==> config.mk <==
export PLATFORM = ihp-sg13g2
export DESIGN_NAME = timer_counter_core
export DESIGN_NICKNAME = d
export VERILOG_FILES = /design/src/rtl/timer_pkg.sv /design/src/rtl/timer_tick_gen.sv /design/src/rtl/timer_counter_core.sv
export SDC_FILE = /design/constraint.sdc
export NUM_CORES = 1
export LEC_CHECK = 0
export BUFFER_PORTS_ARGS = -buffer_cell sg13g2_buf_2
export CAP_MARGIN = 20
export CORE_AREA = 35 35 115 118
export CTS_CLUSTER_DIAMETER = 120
export DETAILED_ROUTE_END_ITERATION = 10
export DIE_AREA = 0 0 150 153
export GPL_ROUTABILITY_DRIVEN = 0
export PLACE_DENSITY = 0.8
export RECOVER_POWER = 100
export SYNTH_ARGS = -nofsm -noshare
export SYNTH_HDL_FRONTEND = slang
export SYNTH_SLANG_ARGS = --single-unit
==> constraint.sdc <==
create_clock -name pclk -period 2.1 [get_ports pclk]
set_input_delay 0.42 -clock pclk [delete_from_list [all_inputs] [get_ports pclk]]
set_output_delay 0.42 -clock pclk [all_outputs]
set_load 0.02 [all_outputs]
==> src/rtl/timer_pkg.sv <==
// Shared types for the peripheral timer: count modes, tick-source selects and
// one-shot FSM states.
package timer_pkg;

    typedef enum logic [1:0] {
        MODE_FREE    = 2'b00,
        MODE_RELOAD  = 2'b01,
        MODE_ONESHOT = 2'b10
    } mode_e;

    typedef enum logic [1:0] {
        CKS_DIV2 = 2'b00,
        CKS_DIV4 = 2'b01,
        CKS_DIV8 = 2'b10,
        CKS_EXT  = 2'b11
    } cks_e;

    typedef enum logic [1:0] {
        ST_IDLE = 2'b00,
        ST_RUN  = 2'b01,
        ST_DONE = 2'b10
    } state_e;

    // Encoding 11 is an alias of free-run.
    function automatic mode_e decode_mode(input logic [1:0] m);
        return (m == 2'b11) ? MODE_FREE : mode_e'(m);
    endfunction

endpackage

==> src/rtl/timer_tick_gen.sv <==
// Tick source for the timer: 3-bit prescaler (pclk/2, /4, /8) or a
// synchronised rising edge of the asynchronous clk_in.
module timer_tick_gen
    import timer_pkg::*;
#(
    parameter int SYNC_STAGES = 2
) (
    input  logic       pclk,
    input  logic       preset_n,
    input  logic       en,
    input  logic       load,
    input  logic [1:0] cks,
    input  logic       clk_in,
    output logic       tick
);

    logic [2:0]             pre;
    logic [SYNC_STAGES-1:0] sync;
    logic                   ext_prev;
    logic                   run;
    logic                   hit;
    cks_e                   sel;

    assign run = en & ~load;
    assign sel = cks_e'(cks);

    // NOTE: sequential state uses non-blocking assignments so every flop samples pre-edge values.
    always_ff @(posedge pclk or posedge preset_n) begin
        if (preset_n) begin
            pre      <= 3'd0;
            sync     <= '0;
            ext_prev <= 1'b0;
        end else begin
            pre      <= run ? pre + 3'd1 : 3'd0;
            sync     <= {sync[SYNC_STAGES-2:0], clk_in};
            ext_prev <= sync[SYNC_STAGES-1];
        end
    end

    // NOTE: hit gets a default first so no path through this block infers a latch.
    always_comb begin
        hit = 1'b0;
        case (sel)
            CKS_DIV2: hit = pre[0];
            CKS_DIV4: hit = &pre[1:0];
            CKS_DIV8: hit = &pre;
            CKS_EXT:  hit = sync[SYNC_STAGES-1] & ~ext_prev;
            default:  hit = 1'b0;
        endcase
    end

    assign tick = run & hit;

endmodule

==> src/rtl/timer_counter_core.sv <==
// Up/down timer counter with free-run, auto-reload and one-shot modes and
// sticky overflow / underflow / compare flags.
module timer_counter_core
    import timer_pkg::*;
#(
    parameter int WIDTH       = 8,
    parameter int SYNC_STAGES = 2
) (
    input  logic             pclk,
    input  logic             preset_n,
    input  logic             load,
    input  logic [WIDTH-1:0] load_val,
    input  logic [WIDTH-1:0] cmp_val,
    input  logic             en,
    input  logic             dir,
    input  logic [1:0]       mode,
    input  logic [1:0]       cks,
    input  logic             clk_in,
    input  logic             ovf_clr,
    input  logic             udf_clr,
    input  logic             cmp_clr,
    output logic [WIDTH-1:0] cnt,
    output logic [WIDTH-1:0] cnt_last,
    output logic             tick,
    output logic             ovf,
    output logic             udf,
    output logic             cmp_match,
    output logic             busy
);

    localparam logic [WIDTH-1:0] ONE = WIDTH'(1);

    logic             tick_raw;
    logic             step;
    logic             one_shot;
    logic             terminal;
    logic             at_top;
    logic             at_zero;
    logic [WIDTH-1:0] step_val;
    mode_e            mode_eff;
    state_e           state;
    state_e           state_nxt;

    timer_tick_gen #(
        .SYNC_STAGES(SYNC_STAGES)
    ) u_tick_gen (
        .pclk     (pclk),
        .preset_n (preset_n),
        .en       (en),
        .load     (load),
        .cks      (cks),
        .clk_in   (clk_in),
        .tick     (tick_raw)
    );

    assign mode_eff = decode_mode(mode);
    assign one_shot = (mode_eff == MODE_ONESHOT);
    assign at_top   = (cnt == '1);
    assign at_zero  = (cnt == '0);
    assign terminal = dir ? at_zero : at_top;

    // A finished one-shot ignores ticks until it is re-armed through IDLE.
    assign step = tick_raw & ~(one_shot & (state == ST_DONE));
    assign tick = step;
    assign busy = (state == ST_RUN);

    always_comb begin
        step_val = dir ? cnt - ONE : cnt + ONE;
        if (terminal) begin
            case (mode_eff)
                MODE_RELOAD:  step_val = load_val;
                MODE_ONESHOT: step_val = cnt;
                default:      ;
            endcase
        end
    end

    always_comb begin
        state_nxt = state;
        if (!one_shot || !en || load) begin
            state_nxt = ST_IDLE;
        end else begin
            case (state)
                ST_IDLE, ST_RUN: state_nxt = (step && terminal) ? ST_DONE : ST_RUN;
                ST_DONE:         state_nxt = ST_DONE;
                default:         state_nxt = ST_IDLE;
            endcase
        end
    end

    always_ff @(posedge pclk or posedge preset_n) begin
        if (preset_n) begin
            state     <= ST_IDLE;
            cnt       <= '0;
            cnt_last  <= '0;
            ovf       <= 1'b0;
            udf       <= 1'b0;
            cmp_match <= 1'b0;
        end else begin
            state    <= state_nxt;
            cnt_last <= cnt;
            if (load) begin
                cnt <= load_val;
            end else if (step) begin
                cnt <= step_val;
            end
            // Set beats clear when both land in the same cycle.
            ovf       <= (step & ~dir & at_top) | (ovf & ~ovf_clr);
            udf       <= (step & dir & at_zero) | (udf & ~udf_clr);
            cmp_match <= (step & ~load & (step_val == cmp_val)) | (cmp_match & ~cmp_clr);
        end
    end

endmodule

==> reports/metrics.cfg, run 1 <==
[clock_tree]
ctsResizeCount = 0
cts_buffer_depth = 2
numCtsBuffers = 5
clock-sinks = 27
cts_tree = built
cts_hold_buffers = 0
ctsRootBufferMaster = buf_4
cts_htree_levels = 2
clock_latency_ns = 0.19
cts_setup_buffers = 0
path_clk_slew_ns = 0.04

[placement]
port_buffers = 49
dp_cells = 282
post-place-ws_ns = 0.173
dp_hpwl_um = 6860
dpl_cell_area_um2 = 3770

[floorplan]
die_h_um = 153
fp-row-count = 21
io-pin-count = 50
die_x_um = 150
core_region_area_um2 = 6330
tapCellCount = 0
die_area_um2 = 23000
initial_utilization_pct = 53.1

[timing]
setup-tns-final_ns = 0
clock.fmax_mhz = 547
hold_violations = 0
period_share_pct = 87.0
drv_fanout = 0
setup_viol = 0
whs_ns = 0.199
rsz0062_at_grt = no
slew_headroom_pct = 85.5
drv_slew = 0
min_period_ns = 1.83
worst_slack_ns = 0.272
finClkSkew_ns = 0.00436
worst_pin_slew_ns = 0.363

[routing]
vias_per_cell = 6.34
wl_per_cell_um = 27.6
vias = 1825
drtPass1Iterations = 4
drc_errors = 0
antenna_left = 0
drt_iter0_drc = 160
wl_um = 7950

[logic_synthesis]
synth.distinct_cells = 33
syn_area_um2 = 3360
syn_area_per_cell_um2 = 15.1
synth-seq-area-share_pct = 39.4
synth_seq_cells = 27
syn-num-nets = 252
postSynthCellCount = 223
ys_warn_count = 1

[final_layout]
antenna_cells = 0
fin_area_um2 = 3790
final_cell_mix = buf_1 (41), dfrbpq_1 (27), buf_2 (27)
drive_above_1_share_pct = 12.8
fillers = 373
final_common_cell = buf_1
area_delta_synth_final_pct = 12.9
final_nets = 318
final_cells = 288

[power]
p_int_uw = 904
vdd_drop_max_uv = 730
swShare_pct = 21.4
comb_power_share_pct = 18.9
power_density_nw_per_um2 = 303
p_seq_share_pct = 65.0
p_clk_share_pct = 16.1
leakagePower_uw = 0.170
p_sw_uw = 246

[run]
maxCapViolCount = 0

[global_route]
track_usage_pct = 4.59
grt_pass1_wl_um = 11800
grt_max_degree = 9
first_global_vias = 1754
grt-ovfl-total = 0
antenna_found_initial = 0

[outcome]
status = finished clean

[critical_path]
reg2reg_depth = 9
r2r_start = cnt[3]$_DFFE_PP0P_
worst-setup-path-type = register to register
cp.required_ns = 2.16
r2r_end = cmp_match$_DFF_PP0_
crit_path_start_kind = register
end_kind = register
arrival_ns = 1.89
crit_fanout = 7
ff2ff_setup_slack_ns = 0.27

[hold_path]
hold_start = u_tick_gen.sync[0]$_DFF_PP0_
hp-class = register to register
min_to = u_tick_gen.sync[1]$_DFF_PP0_
hold-path-cell-count = 0

-- through the flow --
stage / total power [µW] / util, %
global route: 1200 / 60.0
global placement: 978 / 59.6
finish: 1150 / 60.0
detailed placement: 983 / 59.6
CTS: 1170 / 60.8
floorplan: 912 / -
-- state kept, by name, indices dropped and copies added, names as in the netlist --
register	flops
u_tick_gen.ext_prev	1
ovf	1
cmp_match	1
u_tick_gen.pre	3
cnt_last	8
cnt	8
state	2
u_tick_gen.sync	2
udf	1
-- Yosys cell counts, drive strengths merged --
master   n  share of area, %
dfrbpq  27                39
o21ai   25               6.8
nand2   19               4.2
inv     14               2.3
nand2b  14               3.9
a22oi   13               4.2
nor2    13               2.8
a21oi   11               3.1
buf      9               5.1
nor2b    9               2.4
nor3     9               2.6
nor4     9               3.9
nand4    7               2.3
xnor2    6               2.6
nand3    5               1.4
or2      5               1.4
and3     4               1.5
mux2     4               2.2
or4      4               1.7
xor2     4               1.7
a21o     3               1.1
a221oi   3               1.3
nand3b   3               1.1
and2     2              0.54
or3      1              0.38
-- power by group through the flow --
stage          Clock (µW)  Combinational, µW  Sequential (µW)
2_1_floorplan           0                143              768
3_3_place_gp            0                223              756
3_5_place_dp            0                226              756
4_1_cts               191                227              748
5_1_grt               211                240              751
6_report              186                217              748
-- worst max-delay path by stage --
| stage | endpoint | cells past startpoint | slack (ns) | start |
|---|---|---|---|---|
| 2_1_floorplan | cmp_match$_DFF_PP0_ | 9 | 0.47 | load |
| 3_3_place_gp | cmp_match$_DFF_PP0_ | 9 | 0.19 | dir |
| 3_5_place_dp | cmp_match$_DFF_PP0_ | 9 | 0.17 | dir |
| 4_1_cts | cmp_match$_DFF_PP0_ | 9 | 0.25 | cnt[3]$_DFFE_PP0P_ |
| 5_1_grt | cmp_match$_DFF_PP0_ | 9 | 0.09 | cnt[3]$_DFFE_PP0P_ |
| 6_report | cmp_match$_DFF_PP0_ | 9 | 0.27 | cnt[3]$_DFFE_PP0P_ |
-- metal layers --
layer	up-vias	global-route usage [%]	routed length (µm)
Metal5	-	0	0
Metal4	0	0	477
Metal3	74	6.90	3300
Metal2	805	11.9	4170
Metal1	946	-	-
-- critical path: stages (launching register included) --
cell and delay [ns]:
dfrbpq_1 0.21, buf_1 0.13, or4_1 0.26, nor3_1 0.26, o21ai_1 0.11, a22oi_1 0.14, xnor2_1 0.12, nor4_1 0.19
nand4_1 0.16, o21ai_1 0.10
-- cells by family after synthesis --
group           share of synthesized area [%]
simple gates                             30.2
buf+inv                                  7.40
xor+xnor                                 4.32
compound gates                           16.5
flops                                    39.4
mux                                      2.16
-- final cells by class --
| type | count | area (µm²) | share of cell area, % |
|---|---|---|---|
| sequential | 27 | 1320 | 34.9 |
| multi-input combinational | 173 | 1770 | 46.7 |
| clock buffer | 5 | 72.6 | 1.91 |
| clock inverter | 1 | 5.44 | 0.144 |
| timing repair buffer | 68 | 543 | 14.3 |
| inverter | 14 | 76.2 | 2.01 |
Power figures use the tool's default switching activity.
==> inputs of run 2 (changes only) <==
- ABC_AREA: not set -> 1
- CORE_AREA: 35 35 115 118 -> 35 35 114 117
- DIE_AREA: 0 0 150 153 -> 0 0 149 152
- PLACE_DENSITY: 0.8 -> 0.79
==> run 2 against run 1 <==
Against the previous run:
- clock power up 8%
- first-iteration DRC count down 35%
- clock skew up 0.0028 ns
- flip-flop and latch count unchanged
- routed wire length down 2.5%
- sequential power up 2%
- synthesized area down 3.2%
- maximum frequency up 2.3%
- synthesized cell count up 11%
- combinational power up 28%
- die area down 1.3%
- critical path type is now primary input to register
- critical endpoint unchanged
==> reports/metrics.cfg, run 2 <==
[timing]
setup-tns-final_ns = 0  ; unchanged
drv_fanout = 0  ; unchanged
drv_slew = 0  ; unchanged
hold_violations = 0  ; unchanged
clock.fmax_mhz = 559  ; +2.3%
worst_pin_slew_ns = 0.348  ; -0.0153 ns
rsz0062_at_grt = no
finClkSkew_ns = 0.00713  ; +0.00277 ns
min_period_ns = 1.79  ; -0.0403 ns
slew_headroom_pct = 86.1  ; +0.61 points
period_share_pct = 85.1  ; -1.9 points
setup_viol = 0  ; unchanged

[logic_synthesis]
syn-num-nets = 277  ; +9.9%
synth.distinct_cells = 26  ; -21%
syn_area_per_cell_um2 = 13.1  ; -13%
synth_area_leaders = dfrbpq_1 (41%), nand2_1 (12%), o21ai_1 (6.7%)
synth_common_cells = nand2_1 (52), inv_1 (34), dfrbpq_1 (27)
yosysTopAreaCell = dfrbpq_1
yosysTopAreaCellShare_pct = 40.7  ; +1.3 points
synth-seq-area-share_pct = 40.7  ; +1.3 points
postSynthCellCount = 248  ; +11%
syn_area_um2 = 3250  ; -3.2%
ys_warn_count = 1  ; unchanged
synth_ff_type = dfrbpq_1
yosys.cell_count.top_type = nand2_1
synth_seq_cells = 27  ; unchanged

[routing]
wl_um = 7760  ; -2.5%
drtPass1Iterations = 4  ; unchanged
drt_iter0_drc = 104  ; -35%
drc_errors = 0  ; unchanged
antenna_left = 0  ; unchanged
vias = 1767  ; -3.2%
vias_per_cell = 5.68  ; -10%
wl_per_cell_um = 24.9  ; -9.7%

[critical_path]
end_kind = register
crit_path_cell_trace = buf_1, inv_1, nor2_2, nor2b_2, nand2_2, nand2_1, nand2_2, nand2_1, nand2_2, nand2b_2, nand2_1, nor2_1, nand2_1, nor3_2, nand3_1, nand2_1
cpLargestDelayFamily = simple AND/OR/NAND/NOR gates
cp_slowest_cell = nand2_2
worst-setup-path-type = primary input to register
crit_path_start_kind = primary input
arrival_ns = 1.88  ; about the same
slowest_delay_ns = 0.17  ; -0.09 ns
crit_buf_inv = 2  ; +1
crit_top_cell = nand2_1
cp.required_ns = 2.19  ; +0.03 ns
crit_fanout = 8  ; +1

[floorplan]
core_region_area_um2 = 5950  ; -5.9%
initial_utilization_pct = 54.6  ; +1.5 points
io-pin-count = 50  ; unchanged
fp-row-count = 20  ; -4.8%
tapCellCount = 0  ; unchanged
die_x_um = 149  ; -0.67%
die_h_um = 152  ; -0.65%
die_area_um2 = 22600  ; -1.3%

[clock_tree]
clock-sinks = 27  ; unchanged
cts_hold_buffers = 0  ; unchanged
cts_buffer_depth = 2  ; unchanged
ctsResizeCount = 0  ; unchanged
path_clk_slew_ns = 0.05  ; about the same
cts_htree_levels = 2  ; unchanged
ctsRootBufferMaster = buf_4
clock_latency_ns = 0.20  ; about the same
numCtsBuffers = 5  ; unchanged
cts_setup_buffers = 0  ; unchanged
cts_tree = built

[placement]
port_buffers = 49  ; unchanged
dp_hpwl_um = 6500  ; -5.1%
dpl_cell_area_um2 = 3710  ; -1.5%

[global_route]
metal4_usage_pct = 0  ; unchanged
top_usage_layer = Metal2
grt_max_degree = 9  ; unchanged
grt_pass1_wl_um = 11300  ; -4.5%
antenna_found_initial = 0  ; unchanged
first_global_vias = 1757  ; +0.17%
track_usage_pct = 4.44  ; -0.15 points
use_metal3_pct = 8.19  ; +1.3 points
metal2_usage_pct = 9.69  ; -2.2 points
grt-ovfl-total = 0  ; unchanged

[power]
leakagePower_uw = 0.153  ; -9.9%
vdd_drop_max_uv = 2550  ; +250%
power_density_nw_per_um2 = 331  ; +9.2%

[run]
maxCapViolCount = 0  ; unchanged

[final_layout]
multi_input_area_um2 = 1640  ; -7.4%
largestRegisters = cnt: 8 flops, cnt_last: 8 flops, u_tick_gen.pre: 3 flops
area_delta_synth_final_pct = 15.0
antenna_cells = 0  ; unchanged
final_cell_mix = nand2_1 (54), inv_1 (37), buf_1 (34)
final_common_cell = nand2_1
drive_above_1_share_pct = 16.1  ; +3.2 points
fillers = 339  ; -9.1%
regArea_um2 = 1320  ; unchanged
fin_area_um2 = 3740  ; -1.4%
final_nets = 341  ; +7.2%

[hold_path]
hp-class = register to register

[outcome]
status = finished clean

-- run 2: cell types whose count changed in the layout (fill, tap and decap cells not counted), moves of 7 or more --
cell      delta
nand2_2     +10
nand2b_1     -7
inv_1       +22
buf_1        -7
nand2_1     +35
nand3_1     +17
-- run 2: routing by layer --
metal | wire [µm] | vias up
Metal5 | 0 | -
Metal4 | 356 | 0
Metal3 | 3960 | 58
Metal2 | 3440 | 775
Metal1 | - | 934
-- run 2: area by class of cell --
class | count | area share [%]
clock buffer | 5 | 1.94
clock inverter | 1 | 0.146
inverter | 37 | 5.44
multi-input combinational | 180 | 43.9
sequential | 27 | 35.4
timing repair buffer | 61 | 13.2
-- run 2: per-stage QoR --
| step | hold slack [ns] | utilization (%) | power, µW | instances | worst slack [ns] |
|---|---|---|---|---|---|
| after detailed placement | 0.188 | 62.4 | 1060 | 305 | 0.223 |
| final | 0.201 | 62.8 | 1240 | 311 | 0.312 |
| after global placement | 0.186 | 62.4 | 1060 | 305 | 0.249 |
| after global routing | 0.206 | 62.8 | 1290 | 311 | 0.172 |
| after floorplan | 0.184 | - | 963 | 248 | 0.585 |
| after CTS | 0.202 | 63.7 | 1250 | 311 | 0.438 |
-- run 2: power by group --
part	internal [µW]	switching (µW)
clock	89.6	110
combinational	104	173
sequential	734	27.6
-- run 2: worst paths after layout --
kind | from | end | slack (ns) | cells past startpoint
max | dir | cmp_match$_DFF_PP0_ | 0.31 | 16
min | u_tick_gen.sync[0]$_DFF_PP0_ | u_tick_gen.sync[1]$_DFF_PP0_ | 0.20 | 0
max reg2reg | cnt[1]$_DFFE_PP0P_ | cmp_match$_DFF_PP0_ | 0.51 | 15
min reg2reg | u_tick_gen.sync[0]$_DFF_PP0_ | u_tick_gen.sync[1]$_DFF_PP0_ | 0.20 | 0
max in group asynchronous | preset_n | u_tick_gen.ext_prev$_DFF_PP0_ | 1.23 | 3
min in group asynchronous | preset_n | cnt[2]$_DFFE_PP0P_ | 0.57 | 2
-- run 2: kinds of logic (layout without fill, tap and decap cells) --
kind of cell | count (synthesis) | after routing | synth area share [%]
AOI/OAI and AO/OA | 36 | 36 | 10.5
xor gates and xnor gates | 14 | 14 | 6.25
buffers and inverters | 41 | 104 | 8.59
DFF | 27 | 27 | 40.7
and+or+nand+nor | 130 | 130 | 34.0
==> inputs of run 3 (changes only) <==
==> constraint.sdc (replaced) <==
create_clock -name pclk -period 2.1 [get_ports pclk]
set_input_delay 0.315 -clock pclk [delete_from_list [all_inputs] [get_ports pclk]]
set_output_delay 0.315 -clock pclk [all_outputs]
set_load 0.02 [all_outputs]
==> run 3 against run 2 <==
Against the previous run:
- clock-buffer cell count stayed put
- critical path type is now register to register
- sequential share of layout area hardly changed
- die area unchanged
- clock skew grew 0.0017 ns
- clock power hardly changed
- flip-flop and latch count unchanged
- critical endpoint unchanged
- routed wire length increased by 1.5%
- first-iteration DRC count shrank 14%
- core utilization barely moved
- maximum frequency is 4.6% higher
==> reports/metrics.cfg, run 3 (synthesis gave the netlist of run 2 again) <==
[global_route]
grt_max_degree = 9  ; unchanged
grt_pass1_wl_um = 11600  ; +2.4%
grt-ovfl-total = 0  ; unchanged
track_usage_pct = 4.57  ; +0.13 points
antenna_found_initial = 0  ; unchanged
first_global_vias = 1741  ; -0.91%

[timing]
rsz0062_at_grt = no
drv_fanout = 0  ; unchanged
whs_ns = 0.199  ; -0.00128 ns
clock.fmax_mhz = 585  ; +4.6%
worst_slack_ns = 0.392  ; +0.0792 ns
hold_violations = 0  ; unchanged
drv_slew = 0  ; unchanged
slew_headroom_pct = 85.4  ; -0.69 points
worst_pin_slew_ns = 0.365  ; +0.0174 ns
period_share_pct = 81.4  ; -3.8 points
finClkSkew_ns = 0.00888  ; +0.00175 ns
min_period_ns = 1.71  ; -0.0792 ns
setup_viol = 0  ; unchanged
setup-tns-final_ns = 0  ; unchanged

[clock_tree]
numCtsBuffers = 5  ; unchanged
cts_tree = built
cts_buffer_depth = 2  ; unchanged
ctsResizeCount = 0  ; unchanged
clock-sinks = 27  ; unchanged
cts_htree_levels = 2  ; unchanged
cts_setup_buffers = 0  ; unchanged
ctsRootBufferMaster = buf_4
cts_hold_buffers = 0  ; unchanged
clock_latency_ns = 0.20  ; about the same
path_clk_slew_ns = 0.05  ; about the same

[floorplan]
io-pin-count = 50  ; unchanged
die_area_um2 = 22600  ; unchanged
initial_utilization_pct = 54.6  ; unchanged
core_region_area_um2 = 5950  ; unchanged
tapCellCount = 0  ; unchanged
fp-row-count = 20  ; unchanged
die_x_um = 149  ; unchanged
die_h_um = 152  ; unchanged

[power]
leakagePower_uw = 0.149  ; -3.0%
power_density_nw_per_um2 = 332  ; about the same
vdd_drop_max_uv = 2380  ; -6.9%
total_power_uw = 1240  ; about the same

[routing]
metal3WireLength_um = 4010  ; +1.3%
metal4_length_um = 308  ; -13%
wl_um = 7880  ; +1.5%
vias_per_cell = 5.55  ; -2.3%
drc_errors = 0  ; unchanged
drt_iter0_drc = 89  ; -14%
wl_metal2_um = 3560  ; +3.4%
vias = 1727  ; -2.3%
wl_per_cell_um = 25.3  ; +1.5%
antenna_left = 0  ; unchanged
drtPass1Iterations = 4  ; unchanged
highest_layer = Metal4

[hold_path]
hp-class = register to register
min_to = u_tick_gen.sync[1]$_DFF_PP0_
hold_start = u_tick_gen.sync[0]$_DFF_PP0_
hold-path-cell-count = 0  ; unchanged

[critical_path]
arrival_ns = 1.80  ; -0.08 ns
end_kind = register
r2r_end = cmp_match$_DFF_PP0_
reg2reg_depth = 14  ; -1
ff2ff_setup_slack_ns = 0.39  ; -0.12 ns
r2r_start = cnt[1]$_DFFE_PP0P_
cp.required_ns = 2.19  ; about the same
worst-setup-path-type = register to register
crit_path_start_kind = register
crit_fanout = 8  ; unchanged

[final_layout]
antenna_cells = 0  ; unchanged
area_delta_synth_final_pct = 15.0  ; about the same
drive_above_1_share_pct = 16.4  ; +0.32 points
final_nets = 341  ; unchanged
final_cell_mix = nand2_1 (56), inv_1 (35), buf_1 (33)
final_common_cell = nand2_1
largestRegisters = cnt: 8 flops, cnt_last: 8 flops, u_tick_gen.pre: 3 flops
utilization_pct = 62.8  ; about the same

[placement]
post-place-ws_ns = 0.384  ; +0.161 ns
dp_hpwl_um = 6500  ; about the same
port_buffers = 49  ; unchanged

[outcome]
status = finished clean

[run]
maxCapViolCount = 0  ; unchanged

==> run 3: worst max-delay path by stage <==
stage	startpoint	to	slack (ns)	cells after the start
2_1_floorplan	mode[0]	cmp_match$_DFF_PP0_	0.69	12
3_3_place_gp	dir	cmp_match$_DFF_PP0_	0.43	16
6_report	cnt[1]$_DFFE_PP0P_	cmp_match$_DFF_PP0_	0.39	14
5_1_grt	cnt[1]$_DFFE_PP0P_	cmp_match$_DFF_PP0_	0.22	14
4_1_cts	cnt[1]$_DFFE_PP0P_	cmp_match$_DFF_PP0_	0.56	14
3_5_place_dp	dir	cmp_match$_DFF_PP0_	0.38	14
==> run 3: power breakdown <==
group | switching [µW] | internal, µW
logic | 171 | 104
clock network | 111 | 89.7
registers | 29.1 | 734
==> run 3: layer usage <==
layer | GRT usage [%] | up-vias
Metal5 | 0 | -
Metal4 | 0 | 0
Metal3 | 8.36 | 52
Metal2 | 10.0 | 740
Metal1 | - | 935
==> run 3: stage by stage <==
stage | cells | area [µm²]
after floorplan | 248 | 3250
after global placement | 305 | 3710
after detailed placement | 305 | 3710
after CTS | 311 | 3790
after global routing | 311 | 3740
final | 311 | 3740
==> run 3: cell type report <==
type / count / area [µm²]
Fill cell: 359 / 2210
Multi-Input combinational cell: 180 / 1630
Sequential cell: 27 / 1320
Timing Repair Buffer: 61 / 494
Inverter: 37 / 210
Clock buffer: 5 / 72.6
Clock inverter: 1 / 5.44
==> run 3: worst max-delay path: stages, from the launching register on <==
cell and delay, ns:
dfrbpq_1 0.25, inv_1 0.13, nand2_1 0.09, nor2b_2 0.06, nand2_2 0.07, nand2_1 0.13, nand2_1 0.25, nand2_1 0.11
nand2_2 0.06, nand2b_1 0.04, nor2b_1 0.11, nand2_1 0.08, nor3_2 0.08, nand3_1 0.09, nand2_1 0.04
